### src/rtl/echo_pipe_pkg.sv
// Shared definitions for the EchoIndication pipe link: method ids, per-method
// message lengths, header layout and the demarshaller state encoding.
package echo_pipe_pkg;

    localparam int HDR_ID_W  = 16;
    localparam int HDR_LEN_W = 16;

    localparam logic [HDR_ID_W-1:0] METHOD_HEARD  = 16'd0;
    localparam logic [HDR_ID_W-1:0] METHOD_HEARD2 = 16'd1;
    localparam logic [HDR_ID_W-1:0] METHOD_HEARD3 = 16'd2;

    // Total beats per message, header included
    localparam logic [HDR_LEN_W-1:0] LEN_HEARD  = 16'd2;
    localparam logic [HDR_LEN_W-1:0] LEN_HEARD2 = 16'd3;
    localparam logic [HDR_LEN_W-1:0] LEN_HEARD3 = 16'd5;

    typedef struct packed {
        logic [HDR_ID_W-1:0]  id;
        logic [HDR_LEN_W-1:0] len;
    } echo_hdr_t;

    typedef enum logic [1:0] {
        ST_IDLE     = 2'd0,
        ST_COLLECT  = 2'd1,
        ST_DISPATCH = 2'd2,
        ST_DROP     = 2'd3
    } p2m_state_t;

    function automatic logic hdr_is_legal(input echo_hdr_t h);
        case (h.id)
            METHOD_HEARD:  return h.len == LEN_HEARD;
            METHOD_HEARD2: return h.len == LEN_HEARD2;
            METHOD_HEARD3: return h.len == LEN_HEARD3;
            default:       return 1'b0;
        endcase
    endfunction

endpackage

### src/rtl/p2m_beat_collector.sv
// Beat bookkeeping for the demarshaller: remaining-beat counter shared by
// collect and drop, plus the 4x32 argument register file.
module p2m_beat_collector
    import echo_pipe_pkg::*;
(
    input  logic                 CLK,
    input  logic                 nRST,
    input  logic                 i_load,
    input  logic [HDR_LEN_W-1:0] i_remaining,
    input  logic                 i_beat,
    input  logic                 i_store,
    input  logic [31:0]          i_data,
    output logic                 o_last,
    output logic [31:0]          o_arg0,
    output logic [31:0]          o_arg1,
    output logic [31:0]          o_arg2,
    output logic [31:0]          o_arg3
);

    logic [HDR_LEN_W-1:0] r_remaining;
    logic [1:0]           r_idx;
    logic [3:0][31:0]     r_args;

    always_ff @(posedge CLK) begin
        if (!nRST) begin
            r_remaining <= '0;
            r_idx       <= '0;
            r_args      <= '0;
        end else if (i_load) begin
            r_remaining <= i_remaining;
            r_idx       <= '0;
        end else if (i_beat) begin
            r_remaining <= r_remaining - 16'd1;
            // Dropped beats only count down; they never touch the arguments
            if (i_store) begin
                r_args[r_idx] <= i_data;
                r_idx         <= r_idx + 2'd1;
            end
        end
    end

    assign o_last = (r_remaining == 16'd1);
    assign o_arg0 = r_args[0];
    assign o_arg1 = r_args[1];
    assign o_arg2 = r_args[2];
    assign o_arg3 = r_args[3];

endmodule

### src/rtl/p2m_echo_indication.sv
// EchoIndication pipe demarshaller: rebuilds header+argument beats and calls
// heard/heard2/heard3. Define P2M_ERROR_COUNT_EN to add the err_count port.
module p2m_echo_indication
    import echo_pipe_pkg::*;
#(
    parameter int ERR_WIDTH = 8,
    parameter int MAX_LEN   = 16
) (
    input  logic        CLK,
    input  logic        nRST,
    input  logic        pipe_enq__ENA,
    input  logic [31:0] pipe_enq_v,
    output logic        pipe_enq__RDY,
    output logic        heard__ENA,
    output logic [31:0] heard_v,
    input  logic        heard__RDY,
    output logic        heard2__ENA,
    output logic [31:0] heard2_a,
    output logic [31:0] heard2_b,
    input  logic        heard2__RDY,
    output logic        heard3__ENA,
    output logic [31:0] heard3_a,
    output logic [31:0] heard3_b,
    output logic [31:0] heard3_c,
    output logic [31:0] heard3_d,
    input  logic        heard3__RDY
`ifdef P2M_ERROR_COUNT_EN
    ,output logic [ERR_WIDTH-1:0] err_count
`endif
);

    p2m_state_t           r_state;
    logic [1:0]           r_id;
    echo_hdr_t            w_hdr;
    logic                 w_accept;
    logic                 w_legal;
    logic                 w_load;
    logic                 w_beat;
    logic                 w_last;
    logic                 w_fire;
    logic [HDR_LEN_W-1:0] w_rem;
    logic [31:0]          w_arg0, w_arg1, w_arg2, w_arg3;

    assign pipe_enq__RDY = nRST & (r_state != ST_DISPATCH);
    assign w_accept      = pipe_enq__ENA & pipe_enq__RDY;
    assign w_hdr         = echo_hdr_t'(pipe_enq_v);
    assign w_legal       = hdr_is_legal(w_hdr);
    assign w_load        = w_accept & (r_state == ST_IDLE) & (w_hdr.len > 16'd1);
    assign w_beat        = w_accept & ((r_state == ST_COLLECT) | (r_state == ST_DROP));

    // Oversized headers only swallow MAX_LEN beats so a corrupt length cannot stall the link
    assign w_rem = (!w_legal && (w_hdr.len > 16'(MAX_LEN))) ? 16'(MAX_LEN - 1)
                                                            : w_hdr.len - 16'd1;

    // Only the selected method raises ENA, so the other RDYs drop out here
    assign w_fire = (heard__ENA & heard__RDY) | (heard2__ENA & heard2__RDY) |
                    (heard3__ENA & heard3__RDY);

    p2m_beat_collector u_collector (
        .CLK         (CLK),
        .nRST        (nRST),
        .i_load      (w_load),
        .i_remaining (w_rem),
        .i_beat      (w_beat),
        .i_store     (r_state == ST_COLLECT),
        .i_data      (pipe_enq_v),
        .o_last      (w_last),
        .o_arg0      (w_arg0),
        .o_arg1      (w_arg1),
        .o_arg2      (w_arg2),
        .o_arg3      (w_arg3)
    );

    always_ff @(posedge CLK) begin
        if (!nRST) begin
            r_state     <= ST_IDLE;
            r_id        <= '0;
            heard__ENA  <= 1'b0;
            heard2__ENA <= 1'b0;
            heard3__ENA <= 1'b0;
        end else begin
            case (r_state)
                ST_IDLE: begin
                    if (w_accept && w_legal) begin
                        r_id    <= w_hdr.id[1:0];
                        r_state <= ST_COLLECT;
                    end else if (w_load) begin
                        r_state <= ST_DROP;
                    end
                end
                ST_COLLECT: begin
                    if (w_beat && w_last) begin
                        heard__ENA  <= (r_id == METHOD_HEARD[1:0]);
                        heard2__ENA <= (r_id == METHOD_HEARD2[1:0]);
                        heard3__ENA <= (r_id == METHOD_HEARD3[1:0]);
                        r_state     <= ST_DISPATCH;
                    end
                end
                ST_DISPATCH: begin
                    if (w_fire) begin
                        heard__ENA  <= 1'b0;
                        heard2__ENA <= 1'b0;
                        heard3__ENA <= 1'b0;
                        r_state     <= ST_IDLE;
                    end
                end
                ST_DROP: begin
                    if (w_beat && w_last) r_state <= ST_IDLE;
                end
                default: r_state <= ST_IDLE;
            endcase
        end
    end

    assign heard_v  = w_arg0;
    assign heard2_a = w_arg0;
    assign heard2_b = w_arg1;
    assign heard3_a = w_arg0;
    assign heard3_b = w_arg1;
    assign heard3_c = w_arg2;
    assign heard3_d = w_arg3;

`ifdef P2M_ERROR_COUNT_EN
    logic                 w_bad_hdr;
    logic [ERR_WIDTH-1:0] r_err_count;

    assign w_bad_hdr = w_accept & (r_state == ST_IDLE) & ~w_legal;

    always_ff @(posedge CLK) begin
        if (!nRST) begin
            r_err_count <= '0;
        end else if (w_bad_hdr && (r_err_count != {ERR_WIDTH{1'b1}})) begin
            r_err_count <= r_err_count + 1'b1;
        end
    end

    assign err_count = r_err_count;
`else
    // ERR_WIDTH only sizes the counter; keep the parameter referenced without it
    if (ERR_WIDTH < 1) begin : g_err_width_unused
    end
`endif

endmodule

### config.mk
export PLATFORM = ihp-sg13g2
export DESIGN_NAME = p2m_echo_indication
export DESIGN_NICKNAME = d
export VERILOG_FILES = /design/src/rtl/echo_pipe_pkg.sv /design/src/rtl/p2m_beat_collector.sv /design/src/rtl/p2m_echo_indication.sv
export SDC_FILE = /design/constraint.sdc
export NUM_CORES = 1
export LEC_CHECK = 0
export ABC_CLOCK_PERIOD_IN_PS = 1900
export BUFFER_PORTS_ARGS = -buffer_cell sg13g2_buf_4
export CORE_UTILIZATION = 42
export CTS_CLUSTER_SIZE = 4
export DETAILED_ROUTE_END_ITERATION = 6
export GPL_TIMING_DRIVEN = 0
export MAX_ROUTING_LAYER = Metal4
export PLACE_DENSITY = 0.68
export SLEW_MARGIN = 20
export SYNTH_ARGS = -nofsm -noshare
export SYNTH_HDL_FRONTEND = slang
export SYNTH_SLANG_ARGS = --single-unit
### constraint.sdc
create_clock -name CLK -period 1.9 [get_ports CLK]
set_input_delay 0.19 -clock CLK [delete_from_list [all_inputs] [get_ports CLK]]
set_output_delay 0.19 -clock CLK [all_outputs]
set_load 0.05 [all_outputs]
# Word-level counts from Yosys, hierarchy flattened
# Index checks and enable logic that the tools add are counted.
[classes]
bitwise_logic = 13
n_lt_le_gt_ge = 4
muxes = 20
eq_ne = 16
n_reduce_logical = 16
add_sub_neg = 3
[ops]
columns = ["op", "count"]
rows = [
  ["128-bit bitwise mux", 1],
  ["32-bit demux with 2-bit select", 1],
  ["16-bit by 2-bit == test with 1-bit output (second input constant)", 3],
  ["16-bit 2-to-1 mux", 3],
  ["16-bit by 1-bit == test with 1-bit output (second input constant)", 2],
  ["32-bit 2-to-1 mux", 1],
  ["16-bit by 1-bit subtractor with 16-bit output (second input constant)", 2],
  ["16-bit by 3-bit == test with 1-bit output (second input constant)", 1],
  ["16-bit by 1-bit > comparator with 1-bit output (second input constant)", 1],
  ["16-bit by 5-bit > comparator with 1-bit output (second input constant)", 1],
  ["16-bit logical NOT", 1],
  ["2-bit 2-to-1 mux", 5],
  ["1-bit bitwise AND", 8],
  ["2-bit case mux with 4 select lines", 1],
  ["2-bit == test (second input constant)", 3],
  ["2-bit inequality test (second input constant)", 3],
  ["1-bit case mux with 2 select lines", 3],
  ["3-bit AND reduction", 2],
  ["2-bit by 1-bit == test with 1-bit output (second input constant)", 2],
  ["1-bit logical AND", 4],
  ["2-bit logical NOT", 2],
  ["1-bit 2-to-1 mux", 4],
  ["2-bit AND reduction", 2],
  ["4-bit AND reduction", 1],
  ["11 further kinds", 15],
]
[word_totals]
elab_cells = 83
reg_bits = 153
in_bits = 38
output_inout_bits = 228

# Depth between registers and ports, before layout
# Gate-level depths: netlist (run 1).
[depth]
word_depth = 8
mapped_depth = 9
mapped_depth_nobuf = 5

# Cells and area by module
# A second synthesis (run 1) with hierarchy kept.
[hier_totals]
hier_cells = 867
hier_area_um2 = 14380.9
[by_module_without_submodules]
columns = ["module", "seq_area_each_um2", "cells_per_inst", "area_each_um2", "n_inst"]
rows = [
  ["p2m_beat_collector", 7152.4, 689, 12541.1, 1],
  ["p2m_echo_indication", 342.9, 178, 1839.8, 1],
]

# Worst setup path before layout (run 1)
# No wires, ideal clock.
[synth_path]
path_kind = "input -> register"
from = "in nRST"
to = "reg u_collector.r_remaining[14]"
arrival_ns = 1.017
path_slack_ns = 0.762
stages = 8
path_buffers = 3
setup_time_ns = 0.121
t_required_ns = 1.779
path_cell_list = "buf_8 and3_1 buf_2 nand2_2 or4_1 buf_4 or4_1 a21oi_2"
[synth_between]
elab_chain_len = 5
word_cells_on_any_way = 7
classes_between = "1 x mux; 5 x bitwise; 1 x reduce/logical"
[synth_rtl]
columns = ["item", "line_no", "source"]
rows = [
  ["start: declaration", "p2m_echo_indication.sv:10", "input logic nRST,"],
  ["1-bit bitwise AND", "p2m_echo_indication.sv:44", "assign pipe_enq__RDY = nRST & (r_state != ST_DISPATCH);"],
  ["1-bit bitwise AND", "p2m_echo_indication.sv:45", "assign w_accept = pipe_enq__ENA & pipe_enq__RDY;"],
  ["1-bit bitwise AND (2 in a row)", "p2m_echo_indication.sv:48", "assign w_load = w_accept & (r_state == ST_IDLE) & (w_hdr.len > 16'd1);"],
  ["16-bit 2-to-1 mux / 2-bit nonzero test (equally long branches)", "-", ""],
  ["end signal: assignment", "p2m_beat_collector.sv:30", "r_remaining <= i_remaining;"],
  ["end signal: assignment", "p2m_beat_collector.sv:33", "r_remaining <= r_remaining - 16'd1;"],
  ["end: declaration", "p2m_beat_collector.sv:20", "logic [HDR_LEN_W-1:0] r_remaining;"],
]
# Several ways; a longest one is shown, not always the timed one.
# A chain may end at the register's enable or synchronous reset.

# Worst setup path after layout (run 1)
[layout_path]
from = "in pipe_enq__ENA"
to = "reg u_collector.r_args, in the netlist u_collector.o_arg0[30]"
[layout_between]
elab_chain_len = 5
word_cells_on_any_way = 6
classes_between = "5 x bitwise; 1 x reduce/logical"
[layout_rtl]
columns = ["item", "line_no", "source"]
rows = [
  ["start: declaration", "p2m_echo_indication.sv:11", "input logic pipe_enq__ENA,"],
  ["1-bit bitwise AND (*)", "p2m_echo_indication.sv:45", ""],
  ["1-bit bitwise AND (2 in a row)", "p2m_echo_indication.sv:48", ""],
  ["1-bit inverter (no line)", "-", ""],
  ["3-bit AND reduction (no line) (*)", "-", ""],
  ["end signal: indexed assignment", "p2m_beat_collector.sv:36", "r_args[r_idx] <= i_data;"],
  ["end: declaration", "p2m_beat_collector.sv:22", "logic [3:0][31:0] r_args;"],
]
# Mark *: on every way between the ends. The rest lies on a longest branch, timed or not.

==> results of run 1 <==
-- cell families (layout without fill, tap and decap cells) --
family,after synthesis,in the layout,synth area share (%)
buf+inv,158,531,9.86
flops,153,153,54.6
mux,65,65,8.59
other cells,1,153,0.0529
compound gates,128,128,8.64
simple gates,265,265,17.1
xor+xnor,11,11,1.16
-- per-layer routing --
| metal | GRT usage [%] | vias to the layer above |
|---|---|---|
| Metal1 | - | 3524 |
| Metal2 | 26.5 | 3051 |
| Metal3 | 16.3 | 104 |
| Metal4 | 0.0949 | 0 |
| Metal5 | - | - |
-- worst min-delay path, cell delays in order --
cell,delay [ns]
sg13g2_buf_4,0.07
sg13g2_nand2_1,0.03
sg13g2_a21oi_1,0.05
-- through the flow --
step	cell area [sq um]	hold WS, ns	power (uW)	util [%]	setup WS (ns)
detailed placement	18900	0.300	4850	58.9	-0.114
CTS	20700	0.000420	8500	64.5	0.0260
global route	20700	0.000739	8700	64.6	0.0525
floorplan	14800	0.291	4680	-	0.762
global placement	18600	0.294	4830	57.9	0.485
finish	20700	0.0165	8470	64.6	0.157
-- power groups by stage --
stage | sequential [uW] | clock (uW) | combinational (uW)
global placement | 4460 | 0 | 371
global route | 4420 | 3820 | 454
CTS | 4420 | 3670 | 412
finish | 4420 | 3630 | 416
detailed placement | 4460 | 0 | 389
floorplan | 4470 | 0 | 208
-- synthesized netlist by cell type --
| cell | instances | area share, % |
|---|---|---|
| sg13g2_nand3_1 | 7 | 0.46 |
| sg13g2_xor2_1 | 5 | 0.53 |
| sg13g2_nor2b_1 | 5 | 0.33 |
| sg13g2_or4_1 | 4 | 0.42 |
| sg13g2_nand2_1 | 73 | 3.9 |
| sg13g2_or2_1 | 4 | 0.26 |
| sg13g2_tiehi | 1 | 0.053 |
| sg13g2_nor3_1 | 14 | 0.93 |
| sg13g2_o21ai_1 | 45 | 3.0 |
| sg13g2_buf_8 | 6 | 1.0 |
| sg13g2_a21o_1 | 3 | 0.28 |
| sg13g2_nor2_1 | 24 | 1.3 |
| sg13g2_dfrbpq_1 | 153 | 55 |
| sg13g2_a21oi_1 | 76 | 5.0 |
| sg13g2_buf_1 | 123 | 6.5 |
| sg13g2_nand2b_1 | 36 | 2.4 |
| sg13g2_and2_1 | 67 | 4.4 |
| sg13g2_inv_1 | 7 | 0.28 |
| sg13g2_nor4_1 | 11 | 0.87 |
| sg13g2_buf_4 | 15 | 1.6 |
| sg13g2_a22oi_1 | 2 | 0.16 |
| sg13g2_a21oi_2 | 2 | 0.21 |
| sg13g2_mux2_1 | 65 | 8.6 |
| sg13g2_nand4_1 | 4 | 0.32 |
| sg13g2_nor3_2 | 1 | 0.12 |
| sg13g2_or3_1 | 1 | 0.093 |
| sg13g2_buf_2 | 7 | 0.46 |
| sg13g2_nand3b_1 | 2 | 0.19 |
| sg13g2_xnor2_1 | 6 | 0.63 |
| sg13g2_or3_2 | 1 | 0.11 |
| sg13g2_nor2_2 | 1 | 0.079 |
| sg13g2_nand2_2 | 5 | 0.40 |
| sg13g2_and3_1 | 3 | 0.28 |
| sg13g2_nor4_2 | 2 | 0.32 |
-- how the worst max path moves through the flow --
| stage | endpoint | slack [ns] | cells after the start |
|---|---|---|---|
| after floorplan | u_collector.r_remaining[14] | 0.76 | 8 |
| after global placement | u_collector.r_remaining[4] | 0.49 | 8 |
| after CTS | u_collector.o_arg0[30] | 0.03 | 9 |
| after detailed placement | u_collector.o_arg0[25] | -0.11 | 11 |
| final | u_collector.o_arg0[30] | 0.16 | 11 |
| after global routing | u_collector.o_arg0[25] | 0.05 | 9 |
-- state kept, by name, indices dropped and copies added (netlist names) --
name	cells
heard3__ENA	1
r_id	2
u_collector.o_arg0	32
heard2__ENA	1
u_collector.r_remaining	16
u_collector.o_arg2	32
heard__ENA	1
u_collector.o_arg3	32
u_collector.r_idx	2
u_collector.o_arg1	32
r_state	2
-- final cells by class --
class | count | area, sq um | share of cell area [%]
flip-flops and latches | 153 | 7500 | 36.2
multi-input cells | 469 | 4900 | 23.6
repair buffers | 317 | 4310 | 20.8
clock buffers | 49 | 1500 | 7.26
plain buffers | 151 | 1320 | 6.35
tie cells | 153 | 1110 | 5.36
clock inverters | 7 | 38.1 | 0.184
inverters | 7 | 38.1 | 0.184
-- what timing repair did --
item | 4_1_cts | 5_1_grt
endpoints found under the hold margin | 20 | 0
endpoints found under the setup margin | 0 | 36
hold buffers | 15 | 0
gates resized for setup | 0 | 3
==> reports/qor_table.md, run 1 <==
| Stage | Result | Value |
| --- | --- | --- |
| run status | Run status | finished with violations |
| run status | Violations in the final reports | max-fanout violations |
| layout | Most common cell after layout, fill and taps aside | sg13g2_buf_4 |
| hold path | Hold/Removal Path Class | input pin to register |
| timing | Maximum clock frequency | 574 MHz |
| global route | Maximum number of pins on one net before global-route repair | 17 |
| route | Total Metal4 wirelength after detailed routing | 592 um |
| timing | Total of endpoints with negative setup slack in the final report | 0 |
| critical path | Reg-to-Reg Start | r_state[0] |
| yosys | Cell count after synthesis | 781 |
| power and ir drop | Cell-internal power | 7070 uW |
| timing | Min Tclk post-route | 1.74 ns |
| critical path | Endpoint required time on the critical path | 2.14 ns |
| hold path | Worst Hold Depth | 3 |
| route | Number of vias in the routed layout | 6679 |
| layout | Share of final-layout standard cells stronger than drive strength 1 | 26.8% |
| power and ir drop | Max VDD drop | 11700 uV |
| floorplan | Number of placed I/O pins | 266 |
| timing | Ratio of final minimum period to clock period | 91.7% |
| floorplan | Core Box Area | 32100 sq um |
| layout | Layout Area Growth over Synthesis | 50.8% |
| place | Cell count after placement | 1235 |
| timing | Final hold violations | 0 |
| yosys | Synth Cell Area | 13700 sq um |
| yosys | Average cell area after synthesis | 17.6 sq um |
| timing | Aggregate negative setup slack | 0 ns |
| floorplan | Initial Utilization | 42.8% |
| timing | Slew at the pin closest to its max-slew limit | 0.292 ns |
| clock network | CTS Buffer Depth | 3 |
| clock network | Total CTS buffers | 49 |
| route | Post-route antenna net violation count | 0 |
| global route | Total track usage | 14.5% |
| critical path | Number of cells traversed by the worst register-to-register path | 9 |
| floorplan | Height of the die | 216 um |
| critical path | Slowest-stage cell, CP | sg13g2_dlygate4sd3_1 |
| layout | Net count, final | 1339 |
| timing | Setup repair after global routing missed its margin | no |
| hold path | Startpoint of the worst hold path | pipe_enq_v[10] |
| floorplan | Number of tap cells added at floorplan | 0 |
| power and ir drop | Fraction of power spent switching nets | 16.5% |
| critical path | Setup slack of the most critical reg-to-reg path | 0.17 ns |
| critical path | Type of destination of the critical path | register |
| timing | Max-fanout violation count | 1 |
| global route | Overflow left after global routing | 0 |
| critical path | Largest stage delay on the critical path | 0.37 ns |
| route | Length of routed wiring on Metal2 | 20300 um |
| run | Number of max-capacitance violations reported | 0 |
| route | Number of DRC markers after the initial detailed-route iteration | 233 |
| clock network | Deepest level of the CTS H-tree | 5 |
| global route | Initial antenna violation count | 0 |
| yosys | Sequential fraction of the synthesis area | 54.6% |
| floorplan | Site Rows | 47 |
| floorplan | DIE AREA | 46600 sq um |
| clock network | CTS sink count | 153 |
| layout | Diode insertion count for antenna repair | 0 |
| route | Metal3 wire length | 15800 um |
| critical path | Largest fanout on the critical path | 8 |
| route | Wire length reported by the detailed router | 36700 um |
| critical path | Arr. time, crit path | 1.98 ns |
| clock network | Clock latency on the worst-skew pair | 0.37 ns |
| route | DRC errors left | 0 |
| timing | Max Slew Vio Count | 0 |
| power and ir drop | Power density of the placed cells | 409 nW/um^2 |
| route | Uppermost layer routed | Metal4 |
| critical path | Critical path startpoint | pipe_enq__ENA |
| yosys | Distinct cell type count after synthesis | 34 |
| place | Number of port buffers | 258 |
| critical path | Capturing point of the worst reg2reg path | u_collector.o_arg0[30] |
| route | Routed wire length per instance | 28.1 um |
| power and ir drop | Share of total power in sequential cells | 52.2% |
| critical path | Startpoint-to-endpoint class of the critical path | input pin to register |
| clock network | Post-CTS repair timing setup buffer count | 0 |
| yosys | Register bit count reported by yosys | 153 |
| timing | Relative max-transition margin | 88.4% |
| floorplan | DIE WIDTH | 216 um |
| hold path | Destination of the worst hold path | u_collector.o_arg1[10] |
| yosys | Synth warnings | 1 |
| critical path | Buffer and inverter count on the worst path | 6 |
| clock network | Clock slew seen by the registers of the worst setup and hold paths | 0.03 ns |
| route | First-pass detailed-route iteration total | 4 |
| power and ir drop | Clock power share | 42.8% |
| power and ir drop | Share of total power in combinational logic | 4.9% |
| critical path | Critical Path Source Type | input pin |
| route | Per-cell via count in the routed design | 5.11 |
| global route | Global-route wire length before repair | 54100 um |
| place | Post-detailed-placement half-perimeter wirelength | 29700 um |
| critical path | Crit path cell chain | dlygate4sd3_1 > buf_4 > nand2_2 > nor4_2 > nor2b_1 > buf_4 > buf_2 > buf_2 > buf_1 > nand2b_1 > a21oi_1 |
| layout | Commonest cells after routing, fill and taps aside | sg13g2_buf_4, sg13g2_buf_1, sg13g2_dfrbpq_1, sg13g2_tiehi, sg13g2_a21oi_1 |
| place | Final weighted congestion in routability-driven placement | 0.721 |
| critical path | Top delay family on crit path | buffers and inverters |
| layout | Non-filler cells in the finished layout | 1306 |
| power and ir drop | Static Leakage | 0.884 uW |
| clock network | CTS tree | built |
| global route | Vias in the first global route | 7100 |
| layout | Number of filler cells placed in the layout | 1621 |
| clock network | Buffer cell driving the clock tree root | sg13g2_buf_8 |
| timing | Clock Skew | 0.00933 ns |
| power and ir drop | Power dissipated by switching net loads | 1400 uW |
Note: power is estimated with default switching activity, not from simulation.
==> run 2, diff against run 1 <==
--- a/config.mk
+++ b/config.mk
@@ -7,12 +7,15 @@
 export LEC_CHECK = 0
 export ABC_CLOCK_PERIOD_IN_PS = 1900
 export BUFFER_PORTS_ARGS = -buffer_cell sg13g2_buf_4
-export CORE_UTILIZATION = 42
+export CELL_PAD_IN_SITES_DETAIL_PLACEMENT = 1
+export CELL_PAD_IN_SITES_GLOBAL_PLACEMENT = 2
+export CORE_UTILIZATION = 36
 export CTS_CLUSTER_SIZE = 4
 export DETAILED_ROUTE_END_ITERATION = 6
 export GPL_TIMING_DRIVEN = 0
 export MAX_ROUTING_LAYER = Metal4
-export PLACE_DENSITY = 0.68
+export PLACE_DENSITY_LB_ADDON = 0.1
+export REMOVE_ABC_BUFFERS = 1
 export SLEW_MARGIN = 20
 export SYNTH_ARGS = -nofsm -noshare
 export SYNTH_HDL_FRONTEND = slang
==> reports/qor_table.md, run 2 (same netlist as run 1, synthesis figures left out) <==
| Stage | Result | Value |
| --- | --- | --- |
| timing | Max Slew Vio Count | 0 |
| place | Total placed instance area | 17900 sq um |
| clock network | Buffer cell driving the clock tree root | sg13g2_buf_8 |
| layout | Final standard cell area without fillers | 19900 sq um |
| clock network | Deepest level of the CTS H-tree | 5 |
| route | First-pass detailed-route iteration total | 4 |
| run | Number of max-capacitance violations reported | 0 |
| route | Per-cell via count in the routed design | 5.09 |
| floorplan | Number of tap cells added at floorplan | 0 |
| critical path | Endpoint required time on the critical path | 2.15 ns |
| layout | Layout Area Growth over Synthesis | 45.2% |
| place | Post-detailed-placement half-perimeter wirelength | 29200 um |
| route | Routed wire length per instance | 30.7 um |
| floorplan | Core Box Area | 37600 sq um |
| clock network | CTS tree | built |
| hold path | Hold/Removal Path Class | input pin to register |
| route | Number of vias in the routed layout | 6106 |
| place | DP Worst Slack | -1.07 ns |
| layout | Share of final-layout standard cells stronger than drive strength 1 | 29.3% |
| global route | Vias in the first global route | 7040 |
| power and ir drop | Power dissipated by switching net loads | 1410 uW |
| critical path | Buffer and inverter count on the worst path | 5 |
| timing | Final Worst Setup Slack | 0.155 ns |
| layout | Most common cell after layout, fill and taps aside | sg13g2_buf_4 |
| clock network | CTS Buffer Depth | 3 |
| clock network | Clock latency on the worst-skew pair | 0.37 ns |
| global route | Maximum number of pins on one net before global-route repair | 17 |
| floorplan | DIE WIDTH | 230 um |
| layout | Sequential cell area in the final layout | 7500 sq um |
| global route | Total track usage | 12.8% |
| clock network | CTS sink count | 153 |
| layout | Non-filler cells in the finished layout | 1200 |
| timing | Maximum clock frequency | 573 MHz |
| layout | Diode insertion count for antenna repair | 0 |
| timing | Ratio of final minimum period to clock period | 91.8% |
| timing | Relative max-transition margin | 85.4% |
| power and ir drop | Static Leakage | 1.16 uW |
| critical path | Startpoint-to-endpoint class of the critical path | register to register |
| timing | Setup repair after global routing missed its margin | no |
| power and ir drop | Share of total power in sequential cells | 52.2% |
| floorplan | Height of the die | 230 um |
| timing | Total of endpoints with negative setup slack in the final report | 0 |
| power and ir drop | Max VDD drop | 6680 uV |
| power and ir drop | Share of total power in combinational logic | 4.7% |
| route | Post-route antenna net violation count | 0 |
| critical path | Critical path's most frequent cell | sg13g2_buf_1 |
| layout | Net count, final | 1233 |
| place | Number of port buffers | 265 |
| timing | Final hold violations | 0 |
| global route | Overflow left after global routing | 0 |
| timing | Min Tclk post-route | 1.74 ns |
| power and ir drop | Final Power | 8480 uW |
| clock network | Clock slew seen by the registers of the worst setup and hold paths | 0.03 ns |
| floorplan | Number of placed I/O pins | 266 |
| critical path | Largest fanout on the critical path | 8 |
| timing | Clock Skew | 0.00466 ns |
| clock network | Total CTS buffers | 49 |
| power and ir drop | Power density of the placed cells | 426 nW/um^2 |
| run status | Run status | finished with violations |
| layout | Number of filler cells placed in the layout | 2451 |
| global route | Initial antenna violation count | 0 |
| critical path | Largest stage delay on the critical path | 0.26 ns |
| layout | Commonest cells after routing, fill and taps aside | sg13g2_buf_4, sg13g2_dfrbpq_1, sg13g2_tiehi |
| floorplan | DIE AREA | 53000 sq um |
| timing | Max-fanout violation count | 1 |
| power and ir drop | Fraction of power spent switching nets | 16.7% |
| route | Wire length reported by the detailed router | 36900 um |
| layout | Final core utilization | 53.0% |
| power and ir drop | Cell-internal power | 7060 uW |
| critical path | Slowest-stage cell, CP | sg13g2_buf_1 |
| floorplan | Initial Utilization | 36.5% |
| timing | Slew at the pin closest to its max-slew limit | 0.366 ns |
| route | Number of DRC markers after the initial detailed-route iteration | 237 |
| layout | Area of the multi-input gates | 4900 sq um |
| global route | Global-route wire length before repair | 54800 um |
| critical path | Critical Path Source Type | register |
| critical path | Crit path cell chain | buf_1 > buf_1 > nand3_1 > buf_4 > buf_1 > buf_1 > mux2_1 > and2_1 |
| critical path | Top delay family on crit path | buffers and inverters |
| critical path | Type of destination of the critical path | register |
| power and ir drop | Clock power share | 43.1% |
| critical path | Arr. time, crit path | 2.00 ns |
| place | Final weighted congestion in routability-driven placement | 0.711 |
| route | DRC errors left | 0 |
| run status | Violations in the final reports | max-fanout violations |
| place | Cell count after placement | 1117 |
| floorplan | Site Rows | 51 |
-- run 2: final timing paths --
kind / startpoint / to / slack (ns) / cells after the start
setup / recovery: u_collector.r_idx[1] / u_collector.o_arg3[24] / 0.16 / 8
hold / removal: pipe_enq_v[31] / u_collector.o_arg1[31] / 0.02 / 3
setup reg to reg: u_collector.r_idx[1] / u_collector.o_arg3[24] / 0.16 / 8
hold reg to reg: u_collector.o_arg2[0] / u_collector.o_arg2[0] / 0.31 / 2
-- run 2: metrics by stage --
step,hold WS [ns],TNS (ns)
finish,0.0183,0
global route,0.00281,0
floorplan,0.277,-32.77
detailed placement,0.309,-82.35
CTS,0.00101,0
global placement,0.295,-276.27
-- run 2: routing by layer --
layer,routed length (um),global-route usage (%)
Metal2,20800,23.3
Metal3,15900,14.7
Metal5,0,-
Metal4,117,0
-- run 2: cell type report --
cell class / count / area share (%)
inverter: 7 / 0.200
timing repair buffer: 362 / 24.3
clock inverter: 7 / 0.191
clock buffer: 49 / 7.55
multi-input combinational: 469 / 24.6
tie: 153 / 5.57
sequential: 153 / 37.6
-- run 2: worst register-to-register path, stage delays in order (launching register included) --
cell and delay [ns]:
sg13g2_dfrbpq_1 0.22, sg13g2_buf_1 0.20, sg13g2_buf_1 0.25, sg13g2_nand3_1 0.13, sg13g2_buf_4 0.11, sg13g2_buf_1 0.18, sg13g2_buf_1 0.26, sg13g2_mux2_1 0.19
sg13g2_and2_1 0.09
-- run 2: power groups by stage --
stage / Clock [uW] / Combinational (uW) / Sequential, uW
global route: 3850 / 443 / 4430
global placement: 0 / 349 / 4460
CTS: 3700 / 400 / 4430
floorplan: 0 / 130 / 4510
finish: 3650 / 402 / 4430
detailed placement: 0 / 365 / 4460
-- run 2: what timing repair did --
action,4_1_cts,5_1_grt
setup buffers,4,2
setup endpoints to repair,95,75
hold endpoints to repair,37,0
gates resized for setup,25,6
pin swaps,2,1
hold buffers,24,0
==> run 3, diff against run 2 <==
==> constraint.sdc (replaced) <==
create_clock -name CLK -period 1.9 [get_ports CLK]
set_input_delay 0.285 -clock CLK [delete_from_list [all_inputs] [get_ports CLK]]
set_output_delay 0.285 -clock CLK [all_outputs]
set_load 0.05 [all_outputs]
==> reports/qor_table.md, run 3 (same netlist as run 1, synthesis figures left out) <==
| Stage | Result | Value |
| --- | --- | --- |
| critical path | Largest fanout on the critical path | 8 |
| global route | Overflow left after global routing | 0 |
| run | Number of max-capacitance violations reported | 0 |
| global route | Global-route wire length before repair | 54200 um |
| place | Final weighted congestion in routability-driven placement | 0.711 |
| layout | Share of final-layout standard cells stronger than drive strength 1 | 29.8% |
| clock network | CTS tree | built |
| layout | Final standard cell area without fillers | 19600 sq um |
| timing | Max Slew Vio Count | 0 |
| hold path | Hold/Removal Path Class | input pin to register |
| layout | Commonest cells after routing, fill and taps aside | sg13g2_buf_4, sg13g2_dfrbpq_1, sg13g2_tiehi |
| run status | Violations in the final reports | max-fanout violations |
| route | First-pass detailed-route iteration total | 5 |
| run status | Run status | finished with violations |
| layout | Net count, final | 1209 |
| floorplan | Core Box Area | 37600 sq um |
| clock network | CTS Buffer Depth | 3 |
| timing | Ratio of final minimum period to clock period | 91.5% |
| floorplan | Number of tap cells added at floorplan | 0 |
| layout | Non-filler cells in the finished layout | 1176 |
| place | Cell count after placement | 1117 |
| power and ir drop | Power density of the placed cells | 432 nW/um^2 |
| layout | Most common cell after layout, fill and taps aside | sg13g2_buf_4 |
| clock network | Total CTS buffers | 49 |
| route | Wire length reported by the detailed router | 36500 um |
| global route | Maximum number of pins on one net before global-route repair | 17 |
| layout | Layout Area Growth over Synthesis | 42.4% |
| clock network | Deepest level of the CTS H-tree | 5 |
| critical path | Startpoint-to-endpoint class of the critical path | input pin to register |
| global route | Vias in the first global route | 6945 |
| layout | Diode insertion count for antenna repair | 0 |
| timing | Slew at the pin closest to its max-slew limit | 0.368 ns |
| timing | Total of endpoints with negative setup slack in the final report | 0 |
| route | Per-cell via count in the routed design | 5.12 |
| place | Total placed instance area | 17900 sq um |
| place | Number of port buffers | 265 |
| clock network | Clock latency on the worst-skew pair | 0.37 ns |
| timing | Final Worst Setup Slack | 0.161 ns |
| clock network | Buffer cell driving the clock tree root | sg13g2_buf_8 |
| route | Routed wire length per instance | 31.1 um |
| critical path | Endpoint required time on the critical path | 2.14 ns |
| critical path | Critical Path Source Type | input pin |
| clock network | Clock slew seen by the registers of the worst setup and hold paths | 0.03 ns |
| route | Number of DRC markers after the initial detailed-route iteration | 244 |
| power and ir drop | Static Leakage | 1.18 uW |
| place | DP Worst Slack | -1.17 ns |
| route | Post-route antenna net violation count | 0 |
| critical path | Arr. time, crit path | 1.98 ns |
| floorplan | Site Rows | 51 |
| route | Number of vias in the routed layout | 6026 |
| floorplan | DIE AREA | 53000 sq um |
| power and ir drop | Max VDD drop | 5840 uV |
| critical path | Type of destination of the critical path | register |
| timing | Maximum clock frequency | 575 MHz |
| timing | Clock Skew | 0.00527 ns |
| timing | Min Tclk post-route | 1.74 ns |
| place | Post-detailed-placement half-perimeter wirelength | 29200 um |
| clock network | CTS sink count | 153 |
| timing | Relative max-transition margin | 85.3% |
| floorplan | DIE WIDTH | 230 um |
| floorplan | Initial Utilization | 36.5% |
| global route | Total track usage | 12.7% |
| timing | Setup repair after global routing missed its margin | no |
| timing | Final hold violations | 0 |
| clock network | CTS Hold Bufs | 0 |
| floorplan | Number of placed I/O pins | 266 |
| global route | Initial antenna violation count | 0 |
| timing | Max-fanout violation count | 1 |
| floorplan | Height of the die | 230 um |
| route | DRC errors left | 0 |
[run 3: worst paths after layout]
path / from / end / slack [ns] / cells past startpoint
worst max register to register: u_collector.r_idx[1] / u_collector.o_arg3[24] / 0.16 / 8
worst min register to register: u_collector.o_arg2[0] / u_collector.o_arg2[0] / 0.31 / 2
worst min-delay path: pipe_enq_v[1] / u_collector.o_arg1[1] / 0.09 / 3
worst max-delay path: nRST / u_collector.o_arg0[17] / 0.16 / 13
[run 3: cell type report]
type                       instances  area [sq um]
fill                            2471         18000
sequential                       153          7500
multi-input combinational        469          4870
timing repair buffer             338          4490
clock buffer                      49          1500
tie                              153          1110
inverter                           7          43.5
clock inverter                     7          38.1
[run 3: per-layer routing]
metal   global-route usage (%)  vias to the layer above  wire length (um)
Metal4                       0                        0               339
Metal1                       -                     3271                 -
Metal2                    23.0                     2714             20400
Metal5                       -                        -                 0
Metal3                    14.7                       41             15800
[run 3: critical path: stages]
cell	delay, ns
sg13g2_buf_4	0.09
sg13g2_buf_2	0.13
sg13g2_buf_2	0.17
sg13g2_inv_4	0.09
sg13g2_buf_2	0.16
sg13g2_nor4_2	0.14
sg13g2_nor2b_1	0.14
sg13g2_buf_1	0.16
sg13g2_buf_2	0.17
sg13g2_buf_2	0.14
sg13g2_buf_2	0.13
sg13g2_nand2b_1	0.09
sg13g2_a21oi_1	0.08
[run 3: what timing repair did]
| action | CTS | global route |
|---|---|---|
| endpoints found under the setup margin | 111 | 63 |
| setup buffers | 4 | 2 |
| gates resized for setup | 28 | 7 |
| gates cloned | 0 | 0 |
| pin swaps | 2 | 1 |
[run 3: metrics by stage]
| step | TNS (ns) | utilization [%] | power (uW) | hold WS (ns) |
|---|---|---|---|---|
| after floorplan | -36.55 | - | 4640 | 0.291 |
| after global placement | -286.15 | 46.2 | 4810 | 0.295 |
| after CTS | 0 | 51.9 | 8500 | 0.0742 |
| final | 0 | 52.0 | 8450 | 0.0936 |
| after detailed placement | -95.81 | 47.6 | 4830 | 0.309 |
| after global routing | 0 | 52.0 | 8690 | 0.0740 |
[run 3: power by group]
group	switching, uW	internal (uW)
registers	23.3	4400
clock network	1140	2510
logic	241	129
total	1410	7040
